[config.mk]
export PLATFORM = asap7
export DESIGN_NAME = clock_set_controller
export DESIGN_NICKNAME = d
export VERILOG_FILES = /design/src/rtl/clock_ctrl_pkg.sv /design/src/rtl/clock_tick_div.sv /design/src/rtl/clock_set_controller.sv
export SDC_FILE = /design/constraint.sdc
export NUM_CORES = 1
export LEC_CHECK = 0
export ABC_AREA = 1
export BUFFER_PORTS_ARGS = -buffer_cell BUFx2_ASAP7_75t_R
export CAP_MARGIN = 0
export CORE_MARGIN = 3
export CORE_UTILIZATION = 50
export CORNER = BC
export CTS_CLUSTER_SIZE = 24
export DETAILED_ROUTE_END_ITERATION = 10
export PLACE_DENSITY = 0.7
export SLEW_MARGIN = 20
export SYNTH_ARGS = -nofsm -noshare
export SYNTH_HDL_FRONTEND = slang
export SYNTH_SLANG_ARGS = --single-unit
[constraint.sdc]
# times in ps, capacitances in fF
create_clock -name clk -period 200 [get_ports clk]
set_clock_uncertainty 5 [all_clocks]
set_input_delay 10 -clock clk [delete_from_list [all_inputs] [get_ports clk]]
set_output_delay 10 -clock clk [all_outputs]
set_load 2 [all_outputs]
[src/rtl/clock_ctrl_pkg.sv]
// -----------------------------------------------------------------------------
// clock_ctrl_pkg
// Shared types and constants for the clock time-set controller.
//   ctrl_state_e   : controller FSM state (3 bits)
//   HOUR_*/MIN_*   : field widths and legal ranges of the 12-hour display
//   hour/min wrap  : helpers that step a field with wrap-around
// -----------------------------------------------------------------------------
package clock_ctrl_pkg;

    typedef enum logic [2:0] {
        StOff     = 3'd0,
        StRunning = 3'd1,
        StStopped = 3'd2,
        StSetHour = 3'd3,
        StSetMin  = 3'd4,
        StCommit  = 3'd5
    } ctrl_state_e;

    localparam int unsigned HOUR_W = 5;
    localparam int unsigned MIN_W  = 6;

    localparam logic [HOUR_W-1:0] HOUR_MIN = 5'd1;
    localparam logic [HOUR_W-1:0] HOUR_MAX = 5'd12;
    localparam logic [MIN_W-1:0]  MIN_MAX  = 6'd59;

    // Out-of-range values (0 or >12) are folded back into 1..12.
    function automatic logic [HOUR_W-1:0] hour_wrap_inc(input logic [HOUR_W-1:0] h);
        return (h >= HOUR_MAX) ? HOUR_MIN : h + HOUR_W'(1);
    endfunction

    function automatic logic [HOUR_W-1:0] hour_wrap_dec(input logic [HOUR_W-1:0] h);
        return (h <= HOUR_MIN || h > HOUR_MAX) ? HOUR_MAX : h - HOUR_W'(1);
    endfunction

    function automatic logic [MIN_W-1:0] min_wrap_inc(input logic [MIN_W-1:0] m);
        return (m >= MIN_MAX) ? '0 : m + MIN_W'(1);
    endfunction

    function automatic logic [MIN_W-1:0] min_wrap_dec(input logic [MIN_W-1:0] m);
        return (m == '0 || m > MIN_MAX) ? MIN_MAX : m - MIN_W'(1);
    endfunction

endpackage

[src/rtl/clock_tick_div.sv]
// -----------------------------------------------------------------------------
// clock_tick_div
// Free-running divider producing a one-cycle tick every CLK_FRQ/RATE_HZ enabled
// clock cycles.
//   clk, rst_n : clock, asynchronous active-low reset
//   clr        : restart the period (count back to zero), overrides en
//   en         : count enable
//   tick       : high on the last cycle of each period
// -----------------------------------------------------------------------------
module clock_tick_div #(
    parameter int unsigned CLK_FRQ = 100000000,
    parameter int unsigned RATE_HZ = 1
) (
    input  logic clk,
    input  logic rst_n,
    input  logic clr,
    input  logic en,
    output logic tick
);

    localparam int unsigned Period = (CLK_FRQ / RATE_HZ > 0) ? CLK_FRQ / RATE_HZ : 1;
    localparam int unsigned CntW   = (Period > 1) ? $clog2(Period) : 1;
    localparam logic [CntW-1:0] CntLast = CntW'(Period - 1);

    logic [CntW-1:0] r_cnt;

    always_ff @(posedge clk or negedge rst_n) begin
        if (!rst_n) begin
            r_cnt <= '0;
        end else if (clr) begin
            r_cnt <= '0;
        end else if (en) begin
            if (r_cnt == CntLast) begin
                r_cnt <= '0;
            end else begin
                r_cnt <= r_cnt + CntW'(1);
            end
        end
    end

    assign tick = en && !clr && (r_cnt == CntLast);

endmodule

[src/rtl/clock_set_controller.sv]
// -----------------------------------------------------------------------------
// clock_set_controller
// Button front-end for the 12-hour clock core: run/stop pulses, and the
// hour -> minute -> commit time-set sequence with a shadow copy of the time.
// Optional feature macro: CLK_SET_TIMEOUT_EN (auto-commit after TIMEOUT_SEC
// seconds without a button while setting).
//   clk, rst_n                      : clock, asynchronous active-low reset
//   btn_run/mode/up/down            : single-cycle debounced button pulses
//   cur_hour, cur_minute            : live time from the core
//   clk_start, clk_stop             : single-cycle pulses to the core
//   clk_edit                        : edit level; core copies e_hour/e_minute
//   e_hour, e_minute                : shadow time being edited
//   sel_hour, sel_min               : field being edited
//   blink                           : display blank-enable
// -----------------------------------------------------------------------------
module clock_set_controller
    import clock_ctrl_pkg::*;
#(
    parameter int unsigned CLK_FRQ     = 100000000,
    parameter int unsigned BLINK_HZ    = 2,
    parameter int unsigned TIMEOUT_SEC = 10
) (
    input  logic              clk,
    input  logic              rst_n,
    input  logic              btn_run,
    input  logic              btn_mode,
    input  logic              btn_up,
    input  logic              btn_down,
    input  logic [HOUR_W-1:0] cur_hour,
    input  logic [MIN_W-1:0]  cur_minute,
    output logic              clk_start,
    output logic              clk_stop,
    output logic              clk_edit,
    output logic [HOUR_W-1:0] e_hour,
    output logic [MIN_W-1:0]  e_minute,
    output logic              sel_hour,
    output logic              sel_min,
    output logic              blink
);

    if (TIMEOUT_SEC == 0) begin : g_bad_timeout
        $error("TIMEOUT_SEC must be at least 1");
    end
    if (CLK_FRQ < 2 * BLINK_HZ || BLINK_HZ == 0) begin : g_bad_blink
        $error("CLK_FRQ must be at least 2*BLINK_HZ and BLINK_HZ nonzero");
    end

    ctrl_state_e r_state, w_state_d;

    logic              r_clk_start, r_clk_stop, r_clk_edit, r_sel_hour, r_sel_min, r_blink;
    logic [HOUR_W-1:0] r_e_hour;
    logic [MIN_W-1:0]  r_e_minute;

    logic              w_clk_start_d, w_clk_stop_d, w_clk_edit_d;
    logic              w_sel_hour_d, w_sel_min_d, w_blink_d;
    logic [HOUR_W-1:0] w_e_hour_d;
    logic [MIN_W-1:0]  w_e_minute_d;

    logic w_in_set_q, w_in_set_d, w_enter_set, w_blink_tick, w_timeout;
    logic w_up, w_down;

    assign w_in_set_q  = (r_state == StSetHour) || (r_state == StSetMin);
    assign w_in_set_d  = (w_state_d == StSetHour) || (w_state_d == StSetMin);
    // Any move into a SET_* state (including hour -> minute) restarts blinking.
    assign w_enter_set = w_in_set_d && (w_state_d != r_state);
    // Simultaneous up and down cancel out.
    assign w_up        = btn_up && !btn_down;
    assign w_down      = btn_down && !btn_up;

    clock_tick_div #(
        .CLK_FRQ (CLK_FRQ),
        .RATE_HZ (2 * BLINK_HZ)
    ) u_blink_div (
        .clk   (clk),
        .rst_n (rst_n),
        .clr   (w_enter_set),
        .en    (w_in_set_q),
        .tick  (w_blink_tick)
    );

`ifdef CLK_SET_TIMEOUT_EN
    localparam int unsigned IdleW = $clog2(TIMEOUT_SEC + 1);

    logic             w_any_btn, w_idle_clr, w_sec_tick;
    logic [IdleW-1:0] r_idle_sec;

    assign w_any_btn  = btn_run || btn_mode || btn_up || btn_down;
    // Entry into SET_* always comes from a non-set state or a button, so this
    // also restarts the count on entry without looping through w_state_d.
    assign w_idle_clr = w_any_btn || !w_in_set_q;

    clock_tick_div #(
        .CLK_FRQ (CLK_FRQ),
        .RATE_HZ (1)
    ) u_sec_div (
        .clk   (clk),
        .rst_n (rst_n),
        .clr   (w_idle_clr),
        .en    (w_in_set_q),
        .tick  (w_sec_tick)
    );

    always_ff @(posedge clk or negedge rst_n) begin
        if (!rst_n) begin
            r_idle_sec <= '0;
        end else if (w_idle_clr) begin
            r_idle_sec <= '0;
        end else if (w_sec_tick) begin
            r_idle_sec <= r_idle_sec + IdleW'(1);
        end
    end

    assign w_timeout = w_sec_tick && (r_idle_sec == IdleW'(TIMEOUT_SEC - 1));
`else
    assign w_timeout = 1'b0;
`endif

    // State register
    always_ff @(posedge clk or negedge rst_n) begin
        if (!rst_n) begin
            r_state <= StOff;
        end else begin
            r_state <= w_state_d;
        end
    end

    // Next state; run > mode > up > down
    always_comb begin
        w_state_d = r_state;
        unique case (r_state)
            StOff, StStopped: begin
                if (btn_run)       w_state_d = StRunning;
                else if (btn_mode) w_state_d = StSetHour;
            end
            StRunning: begin
                if (btn_run)       w_state_d = StStopped;
                else if (btn_mode) w_state_d = StSetHour;
            end
            StSetHour: begin
                if (btn_run)        w_state_d = StCommit;
                else if (btn_mode)  w_state_d = StSetMin;
                else if (w_timeout) w_state_d = StCommit;
            end
            StSetMin: begin
                if (btn_run || btn_mode || w_timeout) w_state_d = StCommit;
            end
            StCommit: w_state_d = StRunning;
            default:  w_state_d = StOff;
        endcase
    end

    // Next output values, registered below
    always_comb begin
        w_clk_start_d = ((w_state_d == StRunning) && ((r_state == StOff) || (r_state == StStopped)))
                        || (w_state_d == StCommit);
        w_clk_stop_d  = (r_state == StRunning) && (w_state_d == StStopped);
        w_clk_edit_d  = w_in_set_d || (w_state_d == StCommit);
        w_sel_hour_d  = (w_state_d == StSetHour);
        w_sel_min_d   = (w_state_d == StSetMin);

        w_e_hour_d   = r_e_hour;
        w_e_minute_d = r_e_minute;
        if (!w_in_set_q && !(r_state == StCommit) && (w_state_d == StSetHour)) begin
            w_e_hour_d   = (cur_hour == '0) ? HOUR_MAX : cur_hour;
            w_e_minute_d = cur_minute;
        end else if ((r_state == StSetHour) && (w_state_d == StSetHour)) begin
            if (w_up)        w_e_hour_d = hour_wrap_inc(r_e_hour);
            else if (w_down) w_e_hour_d = hour_wrap_dec(r_e_hour);
        end else if ((r_state == StSetMin) && (w_state_d == StSetMin)) begin
            if (w_up)        w_e_minute_d = min_wrap_inc(r_e_minute);
            else if (w_down) w_e_minute_d = min_wrap_dec(r_e_minute);
        end

        if (!w_in_set_d)       w_blink_d = 1'b1;
        else if (w_enter_set)  w_blink_d = 1'b0;
        else if (w_blink_tick) w_blink_d = ~r_blink;
        else                   w_blink_d = r_blink;
    end

    always_ff @(posedge clk or negedge rst_n) begin
        if (!rst_n) begin
            r_clk_start <= 1'b0;
            r_clk_stop  <= 1'b0;
            r_clk_edit  <= 1'b0;
            r_e_hour    <= HOUR_MAX;
            r_e_minute  <= '0;
            r_sel_hour  <= 1'b0;
            r_sel_min   <= 1'b0;
            r_blink     <= 1'b1;
        end else begin
            r_clk_start <= w_clk_start_d;
            r_clk_stop  <= w_clk_stop_d;
            r_clk_edit  <= w_clk_edit_d;
            r_e_hour    <= w_e_hour_d;
            r_e_minute  <= w_e_minute_d;
            r_sel_hour  <= w_sel_hour_d;
            r_sel_min   <= w_sel_min_d;
            r_blink     <= w_blink_d;
        end
    end

    assign clk_start = r_clk_start;
    assign clk_stop  = r_clk_stop;
    assign clk_edit  = r_clk_edit;
    assign e_hour    = r_e_hour;
    assign e_minute  = r_e_minute;
    assign sel_hour  = r_sel_hour;
    assign sel_min   = r_sel_min;
    assign blink     = r_blink;

endmodule
==> out/qor.yml <==
status: "finished with violations"
violations: "negative setup slack"
end_kind: "flop"
whs_ps: 2.426
tightestPinTransition_ps: 86.18
fin_nets: 630
via_count: 4244
syn_area_um2: 54.76
clockRootBuffer: "BUFx2"
mostFrequentLayoutCells: "BUFx3, INVx1, BUFx2, NAND2x1, NOR2x1"
avgSynthCellArea_um2: 0.1295
grt_pass1_vias: 3980
fin_area_um2: 72.52
fp.dieH_um: 16.47
drive_gt1_share_pct: 40.55
synth.yosys.warnings: 1
ant_nets: 0
numCtsBuffers: 5
syn_inst: 423
rrSetupSlack_ps: -34
reg2reg_to: "u_blink_div.r_cnt[23]"
clock-sinks: 45
utilization_pct: 69.65
synth_top_cells_by_area: "DFFASRHQNx1, NAND2x1, NOR2x1"
setup_ws_ps: -34.28
cts.clk_slew.worst_paths_ps: 31
slew_viol_final: 0
layout_commonest_cell: "BUFx3"
grt_first_pass_wirelength_mm: 1.908
worst_ep_arrival_time_ps: 259
htreeDepth: 2
power.density_mw_per_mm2: 38800
cts_buffer_depth: 2
placed_area_um2: 68.02
hold_class: "primary input to flop"
diodes: 0
ios: 34
synth_top_area_share_pct: 31.15
holdPathStages: 6
ys_ff_latch: 45
hold_end: "e_hour[1]"
rsz0062_at_grt: "true"
crit_start: "r_state[0]"
drc: 0
dp_slack_ps: -29.11
relSlewSlack_pct: 73.07
r2r-start: "r_state[0]"
grt_overflow_total: 0
ys_types: 39
cts_tree: "done"
max-cap-violations: 0
die_x_um: 16.47
fillCellCount: 579
drtIter0Drc: 43
timing.fmax_mhz: 4268
synth_ff_type: "DFFASRHQNx1"
finalCritPeriodShare_pct: 117.1
worst-r2r-cell-count: 12
grt_usage_pct: 5.377
start_kind: "flop"
insertion_delay_ps: 43
initial_core_util_pct: 52.60
vdd_ir_drop_max_v: 0.01570
setup_viol: 39
hpwl_um: 947.6
vias_per_cell: 6.169
gp_congestion: 0.5524
grt_max_degree: 23
seq_area_frac_synth_pct: 31.15
io_buffers: 33
die-area_um2: 271.1
coreArea_um2: 104.1
finalCriticalPeriod_ps: 234.3
yosysTopAreaCell: "DFFASRHQNx1"
power.leakage_uw: 0.04257
wl_mm: 1.196
drtPass1Iterations: 2
ys_async_sr_fraction_pct: 100.0
wl_per_cell_um: 1.738
crit_type: "flop to flop"
required_ps: 225
crit_fanout: 6
finalHoldViolCount: 0
areaGrowthSynthToFinish_pct: 32.43
hold_start: "cur_hour[1]"
rows: 37
==> metal layers <==
layer,wire length (um),part of all wire [%],vias to the layer above,global-route usage [%]
M7,0,0,-,0
M6,0,0,0,0
M5,45,3.8,2,1.467
M4,102,8.5,35,1.255
M3,604,51,198,11.25
M2,444,37,2331,11.92
M1,-,-,1678,-
==> layout make-up <==
cell class                      instances  area [um2]  share of cell area (%)
Multi-Input combinational cell        295       34.03                   46.92
Sequential cell                        45       17.06                   23.52
Timing Repair Buffer                  147       13.01                   17.93
Inverter                               74       3.558                   4.906
Tap cell                               74       2.158                   2.975
Tie cell                               45       1.968                   2.714
Clock buffer                            6      0.5978                  0.8243
Clock inverter                          2      0.1458                  0.2010
==> critical path: stages, from the launching register on <==
cell and delay [ps]:
DFFASRHQNx1 47, BUFx6f 19, INVx8 7, NAND2x2 12, NOR2x2 10, NOR2x1 9
NAND2x1 14, NOR2x1 17, NAND2x2 15, NAND2x2 12, NAND2x2 25, OAI21x1 17
NOR2x2 8
==> how the worst max path moves through the flow <==
stage                     cells past startpoint               endpoint  slack, ps
after floorplan                              13  u_blink_div.r_cnt[23]        -31
after global placement                       11            e_minute[3]        -25
after detailed placement                     12  u_blink_div.r_cnt[17]        -29
after CTS                                    12  u_blink_div.r_cnt[23]        -29
after global routing                         12  u_blink_div.r_cnt[23]        -42
final                                        12  u_blink_div.r_cnt[23]        -34
==> stage by stage <==
stage / std cells / power (uW) / TNS (ps)
after detailed placement: 644 / 2440 / -821.9
final: 688 / 2814 / -1104
after floorplan: 467 / 1979 / -756.7
after global placement: 644 / 2419 / -761.2
after CTS: 683 / 2721 / -861.8
after global routing: 688 / 2922 / -1370
==> where the power goes <==
part           switching (uW)  total [uW]  internal, uW  leakage, uW
Sequential               71.2         455           384      0.00481
Clock                     117         191          74.0     0.000544
Combinational            1210        2170           963       0.0372
==> what timing repair did <==
| action | CTS | global route |
|---|---|---|
| hold buffers | 25 | 0 |
| setup buffers | 5 | 5 |
| pin swaps | 31 | 13 |
| gates resized for setup | 10 | 12 |
| setup endpoints to repair | 38 | 39 |
| cloned | 1 | 1 |
| endpoints found under the hold margin | 34 | 0 |
==> state kept, by name, summed over array words and instances (netlist names) <==
signal and flops:
sel_hour 1, blink 1, u_blink_div.r_cnt 25, r_state 3
clk_stop 1, clk_edit 1, e_hour 5, e_minute 6
clk_start 1, sel_min 1
==> cell usage after synthesis (3+ instances only) <==
cell / number
AND2x2: 12
AND3x1: 16
AND3x4: 7
AND4x1: 6
AO21x1: 9
AOI21x1: 21
BUFx6f: 4
DFFASRHQNx1: 45
INVx1: 69
INVx2: 3
NAND2x1: 60
NAND2x2: 5
NAND3x1: 9
NOR2x1: 49
NOR2x2: 11
NOR3x1: 6
OA21x2: 8
OAI21x1: 33
OR4x1: 5
OR5x1: 3
XOR2x2: 17
==> kinds of logic after synthesis <==
family / after synthesis / synth area share, %
simple gates: 198 / 38.21
buf+inv: 83 / 8.786
xor+xnor: 19 / 5.564
compound gates: 77 / 16.21
other cells: 1 / 0.07987
flops: 45 / 31.15
(Power assumes the default switching activity.)
